### src/rtl/ulpi_pkg.sv
// rtl/ulpi_pkg.sv - shared ULPI RX CMD field layout and startup state encoding
package ulpi_pkg;

   // RX CMD byte field positions
   localparam int RXCMD_LINESTATE_LO = 0;
   localparam int RXCMD_LINESTATE_HI = 1;
   localparam int RXCMD_VBUS_LO      = 2;
   localparam int RXCMD_VBUS_HI      = 3;
   localparam int RXCMD_RXEVENT_LO   = 4;
   localparam int RXCMD_RXEVENT_HI   = 5;

   typedef enum logic [1:0] {
      RXEVT_NONE     = 2'b00,
      RXEVT_ACTIVE   = 2'b01,
      RXEVT_HOSTDISC = 2'b10,
      RXEVT_ERROR    = 2'b11
   } rxevent_e;

   typedef enum logic [1:0] {
      RESET    = 2'b00,
      WAIT_DIR = 2'b01,
      READY    = 2'b10
   } startup_state_e;

   // A receive is in progress for both the ACTIVE and ERROR event codes.
   function automatic logic rxevent_is_active(input logic [1:0] evt);
      return (evt == RXEVT_ACTIVE) || (evt == RXEVT_ERROR);
   endfunction

endpackage

### src/rtl/ulpi_rst_seq.sv
// rtl/ulpi_rst_seq.sv - PHY reset pulse and startup handshake before the link owns the bus
module ulpi_rst_seq
   import ulpi_pkg::*;
#(
   parameter int RST_CYCLES = 64
) (
   input  logic clk,
   input  logic rst,
   input  logic dir_r,
   input  logic dir_rr,
   output logic phy_rst,
   output logic ready
);

   localparam int              CNT_W    = $clog2(RST_CYCLES + 1);
   localparam logic [CNT_W-1:0] CNT_LAST = CNT_W'(RST_CYCLES - 1);

   startup_state_e   state, state_nx;
   logic [CNT_W-1:0] cnt, cnt_nx;

   // State and counter registers
   always_ff @(posedge clk) begin
      if (rst) begin
         state <= RESET;
         cnt   <= '0;
      end else begin
         state <= state_nx;
         cnt   <= cnt_nx;
      end
   end

   // Next state; the counter stops at its last value so it can never wrap
   always_comb begin
      state_nx = state;
      cnt_nx   = cnt;
      phy_rst  = 1'b0;
      ready    = 1'b0;
      case (state)
         RESET: begin
            phy_rst = 1'b1;
            if (cnt == CNT_LAST) state_nx = WAIT_DIR;
            else                 cnt_nx   = cnt + 1'b1;
         end
         WAIT_DIR: begin
            // PHY signals end of its own startup by releasing dir for two cycles
            if (!dir_r && !dir_rr) state_nx = READY;
         end
         READY: begin
            ready = 1'b1;
         end
         default: state_nx = RESET;
      endcase
   end

endmodule

### src/rtl/ulpi_link_io.sv
// rtl/ulpi_link_io.sv - registered ULPI link-side I/O layer with RX split and turnaround control
module ulpi_link_io
   import ulpi_pkg::*;
#(
   parameter int DATA_W     = 8,
   parameter int RST_CYCLES = 64
) (
   input  logic              clk,
   input  logic              rst,
   output logic              phy_rst,
   input  logic              phy_dir,
   input  logic              phy_nxt,
   output logic              phy_stp,
   input  logic [DATA_W-1:0] phy_data_i,
   output logic [DATA_W-1:0] phy_data_o,
   output logic              phy_data_oe,
   output logic              ready,
   input  logic [DATA_W-1:0] tx_data,
   input  logic              tx_stp,
   output logic              dir,
   output logic              nxt,
   output logic              turnaround,
   output logic              rx_valid,
   output logic [DATA_W-1:0] rx_data,
   output logic              rx_cmd_valid,
   output logic [DATA_W-1:0] rx_cmd,
   output logic [1:0]        line_state,
   output logic              rx_active
);

   if (DATA_W != 8) begin : g_bad_data_w
      $error("ulpi_link_io: DATA_W must be 8");
   end
   if (RST_CYCLES < 1) begin : g_bad_rst_cycles
      $error("ulpi_link_io: RST_CYCLES must be at least 1");
   end

   logic              dir_r, dir_rr, nxt_r;
   logic [DATA_W-1:0] data_r, rx_cmd_r;
   logic              rx_owned;

   // Pad capture; dir_rr keeps one cycle of dir history for turnaround detection
   always_ff @(posedge clk) begin
      if (rst) begin
         dir_r  <= 1'b0;
         dir_rr <= 1'b0;
         nxt_r  <= 1'b0;
         data_r <= '0;
      end else begin
         dir_r  <= phy_dir;
         dir_rr <= dir_r;
         nxt_r  <= phy_nxt;
         data_r <= phy_data_i;
      end
   end

   assign dir        = dir_r;
   assign nxt        = nxt_r;
   assign turnaround = dir_r ^ dir_rr;

   // Bus belongs to the PHY and is past its turnaround cycle
   assign rx_owned     = dir_r & dir_rr;
   assign rx_valid     = rx_owned & nxt_r;
   assign rx_cmd_valid = rx_owned & ~nxt_r;
   assign rx_data      = data_r;

   // Hold the most recent RX CMD
   always_ff @(posedge clk) begin
      if (rst)               rx_cmd_r <= '0;
      else if (rx_cmd_valid) rx_cmd_r <= data_r;
   end

   assign rx_cmd     = rx_cmd_r;
   assign line_state = rx_cmd_r[RXCMD_LINESTATE_HI:RXCMD_LINESTATE_LO];
   assign rx_active  = dir_r & rxevent_is_active(rx_cmd_r[RXCMD_RXEVENT_HI:RXCMD_RXEVENT_LO]);

   // Transmit register; nothing reaches the pad until startup completes
   always_ff @(posedge clk) begin
      if (rst) begin
         phy_data_o <= '0;
         phy_stp    <= 1'b0;
      end else begin
         phy_data_o <= ready ? tx_data : '0;
         phy_stp    <= ready & tx_stp;
      end
   end

   // Raw pad dir releases the bus in the cycle dir rises; dir_r keeps it off for the turnaround after dir falls
   assign phy_data_oe = ready & ~phy_dir & ~dir_r;

   ulpi_rst_seq #(
      .RST_CYCLES (RST_CYCLES)
   ) u_rst_seq (
      .clk     (clk),
      .rst     (rst),
      .dir_r   (dir_r),
      .dir_rr  (dir_rr),
      .phy_rst (phy_rst),
      .ready   (ready)
   );

endmodule

### config.mk
export PLATFORM = asap7
export DESIGN_NAME = ulpi_link_io
export DESIGN_NICKNAME = d
export VERILOG_FILES = /design/src/rtl/ulpi_pkg.sv /design/src/rtl/ulpi_rst_seq.sv /design/src/rtl/ulpi_link_io.sv
export SDC_FILE = /design/constraint.sdc
export NUM_CORES = 1
export LEC_CHECK = 0
export BUFFER_PORTS_ARGS = -buffer_cell BUFx4_ASAP7_75t_R
export CAP_MARGIN = 25
export CORE_ASPECT_RATIO = 2
export CORE_MARGIN = 2.5
export CORE_UTILIZATION = 35
export CORNER = WC
export DETAILED_ROUTE_END_ITERATION = 10
export PLACE_DENSITY = 0.71
export SYNTH_ARGS = -nofsm -noshare
export SYNTH_HDL_FRONTEND = slang
export SYNTH_HIERARCHICAL = 1
export SYNTH_MINIMUM_KEEP_SIZE = 0
export SYNTH_SLANG_ARGS = --single-unit
### constraint.sdc
# times in ps, capacitances in fF
create_clock -name clk -period 511 [get_ports clk]
set_clock_uncertainty 15 [all_clocks]
set_input_delay 25.55 -clock clk [delete_from_list [all_inputs] [get_ports clk]]
set_output_delay 25.55 -clock clk [all_outputs]
set_load 2 [all_outputs]
; ---- After elaboration in Yosys (flattened, before gate mapping)
; Index checks and enable logic that the tools add are counted.
[classes]
reduce_logical = 8
mux = 5
n_eq_ne = 7
bitwise_logic = 14
n_addsub = 1
[ops]
columns = operator, count
row1 = $add 7x1->7 const B, 1
row2 = $and 1x1->1, 7
row3 = $eq 7x6->1 const B, 1
row4 = $not 1->1, 6
row5 = $pmux 2 s3, 1
row6 = $eq 2x1->1 const B, 2
row7 = $eq 2x2->1 const B, 2
row8 = $mux 2, 2
row9 = $ne 2x1->1 const B, 2
row10 = $reduce_and 3->1, 1
row11 = $logic_not 1->1, 2
row12 = $logic_not 2->1, 1
row13 = $mux 1, 2
row14 = $reduce_and 2->1, 1
row15 = $reduce_or 2->1, 1
row16 = $logic_and 1x1->1, 1
row17 = $logic_or 1x1->1, 1
row18 = $xor 1x1->1, 1
[word_totals]
inputBits = 21
reg_bits = 37

; ---- Longest topological paths before layout
; Gate-level depths: netlist of the first run.
[logic_depth]
depth_word = 4
ltp_mapped = 5

; ---- By module
; The synthesis of the first run kept the hierarchy.
[modules_own_cells]
columns = module, area_per_inst_um2, n_inst, cells_each
row1 = ulpi_link_io, 14.653, 1, 106
row2 = ulpi_rst_seq, 6.896, 1, 53

; ---- Least setup slack after synthesis of the first run
; Ideal clock, no wire load.
[synth_path]
path_type = reg-to-reg
startpoint = register u_rst_seq.cnt[0]
endpoint = register u_rst_seq.cnt[5]
slack_ps = 144.2
required_time_ps = 488.1
setup_time_ps = 7.9
arrival_ps = 343.9
stages_incl_launch_ff = 5
path_cell_list = DFFHQNx1 > OR5x1 > OR4x1 > OA211x2 > BUFx6f
[synth_between]
elab_chain_cells = 3
[synth_rtl]
columns = element, line
row1 = "start, declared", ulpi_rst_seq.sv:19  ; logic [CNT_W-1:0] cnt, cnt_nx;
row2 = "start signal, assigned", ulpi_rst_seq.sv:28  ; cnt <= cnt_nx;
row3 = "parallel branches: the longest is 3 deep, another holds $add 7x1->7", n/a
; Parallel ways; which one is timed is not known.
; A chain may end at the register's enable or synchronous reset.

; ---- Worst setup path in the final report of the first run
[layout_path]
startpoint = register dir_r, in the netlist dir
endpoint = output port rx_cmd_valid
[layout_between]
elab_chain_cells = 2
[layout_rtl]
columns = element, line
row1 = "start, declared", ulpi_link_io.sv:38  ; logic dir_r, dir_rr, nxt_r;
row2 = "start signal, assigned", ulpi_link_io.sv:50  ; dir_r <= phy_dir;
row3 = $and 1x1->1, ulpi_link_io.sv:62  ; assign rx_owned = dir_r & dir_rr;
row4 = $and 1x1->1, ulpi_link_io.sv:64  ; assign rx_cmd_valid = rx_owned & ~nxt_r;
row5 = "end, declared", ulpi_link_io.sv:25  ; output logic rx_cmd_valid,
; Every way passes these cells.

==> Implementation_results.wiki, run 1 <==
{| class="wikitable"
! Metric !! Value
|-
| Fraction of final layout cells with drive strength greater than 1 || 54.7%
|-
| Standard-cell rows || 40
|-
| Worst path arrival time || approximately 380 ps
|-
| Half-perimeter wire length of the detailed placement result || 414 um
|-
| Die outline width || approximately 11 um
|-
| RePlAce Congestion || 0.504
|-
| Multi-input gate area in the final layout || 8.12 um2
|-
| Upper clock frequency limit || around 2.4 GHz
|-
| Crit Path Class || reg -> out
|-
| Wire length of the first global-routing pass || about 830 um
|-
| Area growth syn-to-layout || 51.6%
|-
| MaxCap Viol Count || 0
|-
| Vias after detailed routing || 1602
|-
| Diode count || 0
|-
| Core Region || just under 60 um2
|-
| Required @ worst endpoint || approximately 470 ps
|-
| Clock transition time at the flip-flop clock pins of the worst setup and hold paths || around 34 ps
|-
| Hold crit path type || in -> reg
|-
| Area used by sequential logic in the layout || 10.8 um2
|-
| Post-CTS sizing || 0
|-
| Effective utilization at floorplan || between 30% and 40%
|-
| Final-stage net count || between 200 and 300
|-
| Cell chosen for the clock root || BUFx4
|-
| Sequential cell area fraction in the yosys report || 50.1%
|-
| WHS || roughly 5.9 ps
|-
| Overall track demand over capacity in global routing || 3.92%
|-
| Actual slew at the worst max-slew pin || 132 ps
|-
| DRT iter0 DRCs || 24
|-
| Die Ht || between 15 and 20 um
|-
| Final-layout setup total negative slack || 0 ps
|-
| Number of distinct standard cells referenced by the synthesized netlist || 28
|-
| Share of the clock period used by the worst path after layout || 82.8%
|-
| Antenna Nets Post-Route || 0
|-
| Largest fanout on the critical path || 10
|-
| Number of I/O port buffers || 56
|-
| Number of sinks handled by clock tree synthesis || 37
|-
| Static power due to leakage || 455 nW
|-
| Top cells by instance count after synthesis || 37 x DFFHQNx1, 36 x INVx1, 13 x AND3x1
|-
| Via count of the first global-routing pass || approximately 1700
|-
| Result of the run || completed
|-
| Setup repair after global routing missed its margin || false
|-
| Routed wire length || approximately 530 um
|-
| Crit path launch type || flip-flop
|-
| Most used DFF post-synth || DFFHQNx1
|-
| Top cell type's share of synthesized area || approximately 50%
|-
| 1st-pass router iterations || 3
|-
| Setup-violating endpoint count in the final report || 0
|-
| I/O Pins || between 50 and 60
|-
| Max H-tree Level || 2
|-
| Cell accounting for the most synthesized area || DFFHQNx1
|-
| Fillers || between 300 and 400
|-
| Clock latency reported for the late side of the worst-skew pair || 80 ps
|-
| Post-synthesis net count || between 150 and 200
|-
| Count of mapped cells out of synthesis || ~160
|-
| Power density relative to cell area || 4140 nW/um2
|-
| Post-Syn Area per Cell || 0.136 um2
|-
| Max-slew violation count || 0
|-
| Leading cell types by total area after synthesis || DFFHQNx1 50%, INVx1 7.3%, AOI211x1 6.5%, AND3x1 5.3%, OA21x2 4.7%
|-
| Count of hold buffers inserted by post-cts repair || just over 40
|-
| Tmin final || approximately 420 ps
|-
| Sort of element at the end of the critical path || output port
|-
| Mean number of vias per cell || approximately 4.8
|-
| Netlist area before placement || 21.5 um2
|-
| Routed WL per cell || approximately 1.6 um
|-
| Maximum number of pins on one net before global-route repair || 20
|-
| Fraction of synthesis flops using an asynchronous set or reset pin || 0%
|-
| Deepest clock path buffer count || 2
|-
| Gr ovfl total || 0
|-
| Area of the die || 170 um2
|-
| DRC || 0
|-
| Final hold violations || 0
|-
| CTS tree || built
|-
| Most numerous cell in the Yosys netlist || DFFHQNx1
|-
| Peak supply drop || 0.00339 V
|-
| Flip-flop and latch count after synthesis || 37
|-
| Synth warn || 33
|-
| Postcts setup bufs || 0
|-
| Worst max-slew margin expressed relative to the limit || slightly below 60%
|-
| Number of buffers created by CTS || 5
|}
-- metal layers --
layer	global-route usage, %	up-vias	routed length [um]
M1	-	688	-
M2	5.47	796	147
M3	8.19	75	265
M4	2.35	43	50
M5	3.19	0	64
M6	0	0	0
M7	0	-	0
-- layout make-up --
type,instances,area share [%]
inverters,39,5.40
clock buffers,8,2.90
repair buffers,97,26.7
multi-input cells,73,24.9
flip-flops and latches,37,33.0
well taps,80,7.14
-- worst paths after layout --
check	cells after the start	slack (ps)	from	end
setup / recovery	3	88	dir$_SDFF_PP0_	rx_cmd_valid
hold / removal	4	6	rst	u_rst_seq/cnt[3]$_SDFFE_PP0P_
setup reg to reg	3	152	u_rst_seq/cnt[0]$_SDFFE_PP0P_	u_rst_seq/cnt[5]$_SDFFE_PP0P_
hold reg to reg	1	66	rx_data[1]$_SDFF_PP0_	rx_cmd[1]$_SDFFE_PP0P_
-- placed cells by master (no fill, tap or decap), drive strengths merged --
cell and count:
OA31 1, DFFHQN 37, OA211 4, OR4 3
AO31 1, OR5 1, AND4 1, INV 39
OAI21 1, NAND2 2, AND3 13, AOI221 1
XOR2 1, AOI211 8, NOR3 1, NOR2 8
AOI21 1, AO21 2, AND2 10, BUF 105
OR3 3, OA21 10, OR2 1
-- logic make-up (layout without fill, tap and decap cells) --
kind of cell    count (synthesis)  after routing  share of synthesized area [%]
buf+inv                        49            144                           12.2
compound gates                 29             29                           18.3
xor+xnor                        1              1                          0.744
simple gates                   43             43                           18.6
flops                          37             37                           50.1
-- worst max-delay path, cell delays in order (launching register included) --
cell	delay, ps
DFFHQNx1	115
OR2x2	75
NOR2x2	52
BUFx4	58
-- where the power goes --
group           total, W  internal, W  switching, W
sequential     0.0000705    0.0000688    0.00000168
combinational  0.0000170    0.0000106    0.00000608
clock          0.0000478    0.0000257     0.0000221
total           0.000135     0.000105     0.0000298
-- sequential cells by signal, indices dropped and copies added (netlist names) --
name             cells
u_rst_seq/state      2
phy_data_o           8
rx_data              8
nxt                  1
phy_stp              1
dir                  1
u_rst_seq/cnt        7
rx_cmd               8
dir_rr               1
-- metrics by stage --
step	cell area, um2	util (%)	power, W	setup slack (ps)	instances
3_3_place_gp	28.7	48.3	0.0000859	162	285
5_1_grt	32.7	54.9	0.000139	71.9	334
4_1_cts	32.7	54.9	0.000136	84.6	334
2_1_floorplan	21.5	-	0.0000796	144	159
6_report	32.7	54.9	0.000135	88.0	334
3_5_place_dp	28.7	48.3	0.0000861	160	285
(Power assumes the default switching activity.)
==> inputs of run 2 (changes only) <==
==> constraint.sdc (replaced) <==
# times in ps, capacitances in fF
create_clock -name clk -period 410 [get_ports clk]
set_clock_uncertainty 15 [all_clocks]
set_input_delay 20.5 -clock clk [delete_from_list [all_inputs] [get_ports clk]]
set_output_delay 20.5 -clock clk [all_outputs]
set_load 2 [all_outputs]
==> Implementation_results.wiki, run 2 (same netlist as run 1, synthesis figures left out) <==
{| class="wikitable"
! Metric !! Value
|-
| Result of the run || completed
|-
| Upper clock frequency limit || around 2.6 GHz
|-
| Min-delay src || tx_data[1]
|-
| Area of the die || 170 um2 (unchanged)
|-
| Setup-violating endpoint count in the final report || 0 (unchanged)
|-
| Required @ worst endpoint || 375 ps (-96 ps)
|-
| I/O Pins || 57 (unchanged)
|-
| Standard-cell rows || 40 (unchanged)
|-
| Most common cell after layout, fill and taps aside || BUFx4
|-
| Hold path cells || 4 (unchanged)
|-
| Overall track demand over capacity in global routing || 3.81% (-0.11 points)
|-
| Wire length of the first global-routing pass || 807 um (-2.2%)
|-
| Start point of the critical path || dir$_SDFF_PP0_
|-
| Mean number of vias per cell || 4.78 (-0.27%)
|-
| Sort of element at the end of the critical path || output port
|-
| WHS || 12.4 ps (+6.53 ps)
|-
| Most used cells in the layout excluding fill and tap cells || 61 x BUFx4, 45 x BUFx2, 37 x DFFHQNx1, 36 x INVx1, 13 x AND3x1
|-
| Cell chosen for the clock root || BUFx4
|-
| Worst path arrival time || 356 ps (-27 ps)
|-
| Clock latency reported for the late side of the worst-skew pair || 79 ps (about the same)
|-
| CTS tree || built
|-
| RR Endpoint || u_rst_seq/cnt[5]$_SDFFE_PP0P_
|-
| Maximum number of pins on one net before global-route repair || 20 (unchanged)
|-
| Hold crit path type || in -> reg
|-
| R2R cell count || 3 (unchanged)
|-
| Worst setup slack for register-to-register paths || 59 ps (-93 ps)
|-
| R2r startpoint || u_rst_seq/cnt[1]$_SDFFE_PP0P_
|-
| Crit path launch type || flip-flop
|-
| Worst max-slew margin expressed relative to the limit || 70.1% (+11 points)
|-
| Core Region || 59.5 um2 (unchanged)
|-
| Crit Path Class || reg -> out
|-
| Deepest clock path buffer count || 2 (unchanged)
|-
| Final-layout setup total negative slack || 0 ps (unchanged)
|-
| Final-stage net count || 277 (+1.1%)
|-
| Setup repair after global routing missed its margin || false
|-
| Total Power || 0.000171 W (+26%)
|-
| Via count of the first global-routing pass || 1584 (-6.3%)
|-
| Diode count || 0 (unchanged)
|-
| Max-slew violation count || 0 (unchanged)
|-
| Effective utilization at floorplan || 36.2% (unchanged)
|-
| Clock transition time at the flip-flop clock pins of the worst setup and hold paths || 33 ps (about the same)
|-
| Routed WL per cell || 1.53 um (-3.1%)
|-
| Max H-tree Level || 2 (unchanged)
|-
| Routed wire length || 516 um (-2.3%)
|-
| Static power due to leakage || 460 nW (+1.2%)
|-
| Gr ovfl total || 0 (unchanged)
|-
| Fraction of final layout cells with drive strength greater than 1 || 55.3% (+0.53 points)
|-
| DRT iter0 DRCs || 17 (-29%)
|-
| Half-perimeter wire length of the detailed placement result || 416 um (+0.48%)
|-
| Share of the clock period used by the worst path after layout || between 90 and 100%
|-
| Largest fanout on the critical path || 10 (unchanged)
|-
| Fillers || 327 (+0.93%)
|-
| 1st-pass router iterations || 2 (-1)
|-
| Area growth syn-to-layout || 52.8%
|-
| MaxCap Viol Count || 0 (unchanged)
|-
| DRC || 0 (unchanged)
|-
| Die outline width || 10.5 um (unchanged)
|-
| Actual slew at the worst max-slew pin || 95.7 ps (-35.9 ps)
|-
| Number of buffers created by CTS || 5 (unchanged)
|-
| Worst hold path endpoint || phy_data_o[1]$_SDFF_PP0_
|-
| Peak supply drop || 0.00249 V (-27%)
|-
| Number of sinks handled by clock tree synthesis || 37 (unchanged)
|-
| Die Ht || 16.1 um (unchanged)
|-
| Power density relative to cell area || 5190 nW/um2 (+25%)
|-
| Post-CTS sizing || 0 (unchanged)
|-
| RePlAce Congestion || 0.502 (-0.52%)
|-
| Vias after detailed routing || 1612 (+0.62%)
|-
| Final hold violations || 0 (unchanged)
|-
| Number of I/O port buffers || 56 (unchanged)
|-
| Tmin final || 391 ps
|-
| Antenna Nets Post-Route || 0 (unchanged)
|}
[run 2: cell count changes in the layout (fill, tap and decap cells not counted), sizes merged]
cell  previous run  this run
BUF            105       108
[run 2: worst max-delay path by stage]
| stage | cells past startpoint | slack [ps] | endpoint |
|---|---|---|---|
| 2_1_floorplan | 4 | 43 | u_rst_seq/cnt[5]$_SDFFE_PP0P_ |
| 3_3_place_gp | 3 | 70 | u_rst_seq/cnt[5]$_SDFFE_PP0P_ |
| 3_5_place_dp | 3 | 65 | u_rst_seq/cnt[5]$_SDFFE_PP0P_ |
| 4_1_cts | 3 | 13 | rx_cmd_valid |
| 5_1_grt | 3 | 3 | rx_cmd_valid |
| 6_report | 3 | 19 | rx_cmd_valid |
[run 2: power by group]
| part | leakage, nW | internal, W | switching [W] | total, W |
|---|---|---|---|---|
| Clock | 17.7 | 0.0000350 | 0.0000265 | 0.0000615 |
| Combinational | 345 | 0.0000134 | 0.00000799 | 0.0000217 |
| Sequential | 97.8 | 0.0000857 | 0.00000170 | 0.0000875 |
| Total | 460 | 0.000134 | 0.0000362 | 0.000171 |
[run 2: critical path, cell delays in order, from the launching register on]
cell and delay (ps):
DFFHQNx1 97, OR2x2 69, NOR2x2 51, BUFx4 58
[run 2: metal layers]
metal	GRT usage [%]	routed length (um)	share of wire, %
M7	0	0	0
M6	0	0	0
M5	2.12	40	7.8
M4	2.52	52	10
M3	8.43	274	53
M2	5.42	149	29
[run 2: final cells by class]
cell class	count	area [um2]	share of cell area, %
Multi-Input combinational cell	73	8.12	24.7
Inverter	39	1.76	5.36
Clock buffer	8	0.991	3.01
Sequential cell	37	10.8	32.8
Tap cell	80	2.33	7.09
Timing Repair Buffer	100	8.92	27.1
[run 2: what timing repair did]
action / 4_1_cts / 5_1_grt
endpoints found under the hold margin: 30 / 0
setup buffers: 0 / 0
hold buffers: 41 / 0
[run 2: stage by stage]
step	utilization, %	cells	cell area (um2)	worst slack [ps]
after floorplan	-	159	21.5	43.2
after global placement	48.7	288	28.9	69.8
after detailed placement	48.7	288	28.9	65.2
after CTS	55.3	337	32.9	12.8
after global routing	55.3	337	32.9	2.78
final	55.3	337	32.9	18.6
==> inputs of run 3 (changes only) <==
--- a/config.mk
+++ b/config.mk
@@ -5,14 +5,14 @@
 export SDC_FILE = /design/constraint.sdc
 export NUM_CORES = 1
 export LEC_CHECK = 0
-export BUFFER_PORTS_ARGS = -buffer_cell BUFx4_ASAP7_75t_R
+export BUFFER_PORTS_ARGS = -buffer_cell BUFx2_ASAP7_75t_R
 export CAP_MARGIN = 25
 export CORE_ASPECT_RATIO = 2
 export CORE_MARGIN = 2.5
-export CORE_UTILIZATION = 35
+export CORE_UTILIZATION = 30
 export CORNER = WC
 export DETAILED_ROUTE_END_ITERATION = 10
-export PLACE_DENSITY = 0.71
+export PLACE_DENSITY = 0.64
 export SYNTH_ARGS = -nofsm -noshare
 export SYNTH_HDL_FRONTEND = slang
 export SYNTH_HIERARCHICAL = 1
==> Implementation_results.wiki, run 3 (same netlist as run 1, synthesis figures left out) <==
{| class="wikitable"
! Metric !! Value
|-
| Max-slew violation count || 0 (unchanged)
|-
| Die outline width || 11.0 um (+4.2%)
|-
| Effective utilization at floorplan || 31.2% (-5.0 points)
|-
| Cell class contributing the biggest share of worst-path delay || flip-flops
|-
| Most used cells in the layout excluding fill and tap cells || 105 x BUFx2, 37 x DFFHQNx1, 36 x INVx1, 13 x AND3x1
|-
| Mean number of vias per cell || 4.72 (-1.4%)
|-
| Number of sinks handled by clock tree synthesis || 37 (unchanged)
|-
| Half-perimeter wire length of the detailed placement result || 416 um (-0.17%)
|-
| Worst path arrival time || 345 ps (-11 ps)
|-
| I/O Pins || 57 (unchanged)
|-
| CTS tree || built
|-
| 1st-pass router iterations || 3 (+1)
|-
| Maximum number of pins on one net before global-route repair || 20 (unchanged)
|-
| Fraction of final layout cells with drive strength greater than 1 || 56.5% (+1.2 points)
|-
| Placed cell areas || 27.3 um2 (-5.5%)
|-
| Crit Path Class || reg -> out
|-
| Total Power || 0.000166 W (-3.0%)
|-
| Deepest clock path buffer count || 2 (unchanged)
|-
| Gr ovfl total || 0 (unchanged)
|-
| Number of I/O port buffers || 56 (unchanged)
|-
| M2 WL || 179 um (+20%)
|-
| Clock transition time at the flip-flop clock pins of the worst setup and hold paths || 34 ps (about the same)
|-
| Least setup slack across all paths after layout || 30.0 ps (+11.3 ps)
|-
| Vias after detailed routing || 1641 (+1.8%)
|-
| Setup repair after global routing missed its margin || false
|-
| Tmin final || 380 ps (-11.3 ps)
|-
| Share of the clock period used by the worst path after layout || 92.7% (-2.8 points)
|-
| Number of buffers created by CTS || 5 (unchanged)
|-
| Sort of element at the end of the critical path || output port
|-
| Hold crit path type || in -> reg
|-
| Required @ worst endpoint || 375 ps (about the same)
|-
| Final-stage net count || 282 (+1.8%)
|-
| Setup-violating endpoint count in the final report || 0 (unchanged)
|-
| Diode count || 0 (unchanged)
|-
| Total length of routed M4 wires || 38 um (-27%)
|-
| Most common cell after layout, fill and taps aside || BUFx2
|-
| Worst setup slack for register-to-register paths || 60 ps (about the same)
|-
| Start point of the critical path || u_rst_seq/state[1]$_SDFFE_PP0P_
|-
| Clock latency reported for the late side of the worst-skew pair || 79 ps (about the same)
|-
| Wire length of the first global-routing pass || 796 um (-1.4%)
|-
| Final hold violations || 0 (unchanged)
|-
| MaxCap Viol Count || 0 (unchanged)
|-
| DRC || 0 (unchanged)
|-
| Final std cell area, no fill || 31.8 um2 (-3.3%)
|-
| Final-layout setup total negative slack || 0 ps (unchanged)
|-
| Crit path launch type || flip-flop
|-
| Upper clock frequency limit || 2.63 GHz (+3.0%)
|-
| Die Ht || 17.0 um (+5.5%)
|-
| Area growth syn-to-layout || 47.8%
|-
| RePlAce Congestion || 0.505 (+0.72%)
|-
| DRT iter0 DRCs || 32 (+15)
|-
| Post-placement setup slack || 67.8 ps (+2.57 ps)
|-
| Routed wire length || 514 um (-0.39%)
|-
| Static power due to leakage || 399 nW (-13%)
|-
| Core Region || 69.0 um2 (+16%)
|-
| Power density relative to cell area || 5200 nW/um2 (+0.25%)
|-
| WHS || 1.13 ps (-11.3 ps)
|-
| Number of buffers and inverters on the critical path || 2 (+1)
|-
| Via count of the first global-routing pass || 1627 (+2.7%)
|-
| Cell chosen for the clock root || BUFx4
|-
| Actual slew at the worst max-slew pin || 109 ps (+13.4 ps)
|-
| Cell with the largest stage delay on the worst path || DFFHQNx1
|-
| Result of the run || completed
|-
| Cell-by-cell trace of the critical path || NAND2x1, INVx2, BUFx2
|-
| Min-delay src || rst
|-
| Critical Path Max Stage Delay || 109 ps (+12 ps)
|-
| Peak supply drop || 0.00134 V (-46%)
|-
| M3 Wirelength || 244 um (-11%)
|-
| Max H-tree Level || 2 (unchanged)
|-
| Overall track demand over capacity in global routing || 3.41% (-0.39 points)
|-
| Standard-cell rows || 43 (+7.5%)
|-
| Routed WL per cell || 1.48 um (-3.5%)
|-
| R2r startpoint || u_rst_seq/cnt[1]$_SDFFE_PP0P_
|-
| Antenna Nets Post-Route || 0 (unchanged)
|-
| Largest fanout on the critical path || 7 (-3)
|-
| Worst max-slew margin expressed relative to the limit || 65.9% (-4.2 points)
|-
| Area of the die || 187 um2 (+10%)
|}
==> run 3: changes by cell type in the layout (fill, tap and decap cells not counted), sizes merged <==
cell  before  now
BUF      108  113
==> run 3: tightest hold or removal path: cells and delay by family <==
| kind | cells | cell delay (ps) |
|---|---|---|
| buf+inv | 2 | 70 |
| simple gates | 1 | 25 |
==> run 3: path summary, 6_finish.rpt <==
path,to,cells past startpoint
worst min register to register,rx_cmd[3]$_SDFFE_PP0P_,1
worst max-delay path,phy_rst,3
worst min-delay path,dir_rr$_SDFF_PP0_,3
worst max register to register,u_rst_seq/cnt[5]$_SDFFE_PP0P_,3
==> run 3: area by class of cell <==
| class | count | area [um2] |
|---|---|---|
| Tap cell | 86 | 2.51 |
| Timing Repair Buffer | 105 | 7.65 |
| Fill cell | 378 | 37.1 |
| Clock buffer | 8 | 0.948 |
| Sequential cell | 37 | 10.8 |
| Multi-Input combinational cell | 73 | 8.18 |
| Inverter | 39 | 1.76 |
==> run 3: stage by stage <==
step	util (%)	std cells
after floorplan	-	159
after detailed placement	39.6	292
after CTS	45.9	346
after global routing	46.2	348
after global placement	39.6	292
final	46.2	348
==> run 3: what timing repair did <==
action | CTS | global route
gates resized for setup | 0 | 1
hold buffers | 45 | 2
hold endpoints to repair | 30 | 2
gates cloned | 0 | 0
endpoints found under the setup margin | 1 | 1
setup buffers | 1 | 0
==> run 3: where the power goes <==
part           internal (W)  leakage (nW)  switching, W
Clock             0.0000321          16.3     0.0000270
Sequential        0.0000857          97.8    0.00000163
Combinational     0.0000107           285    0.00000808
==> run 3: routing by layer <==
layer  part of all wire [%]  track usage [%]
M2                       35             5.66
M3                       47             7.03
M4                      7.4             1.56
M5                      9.9             2.50
M6                        0                0
M7                        0                0
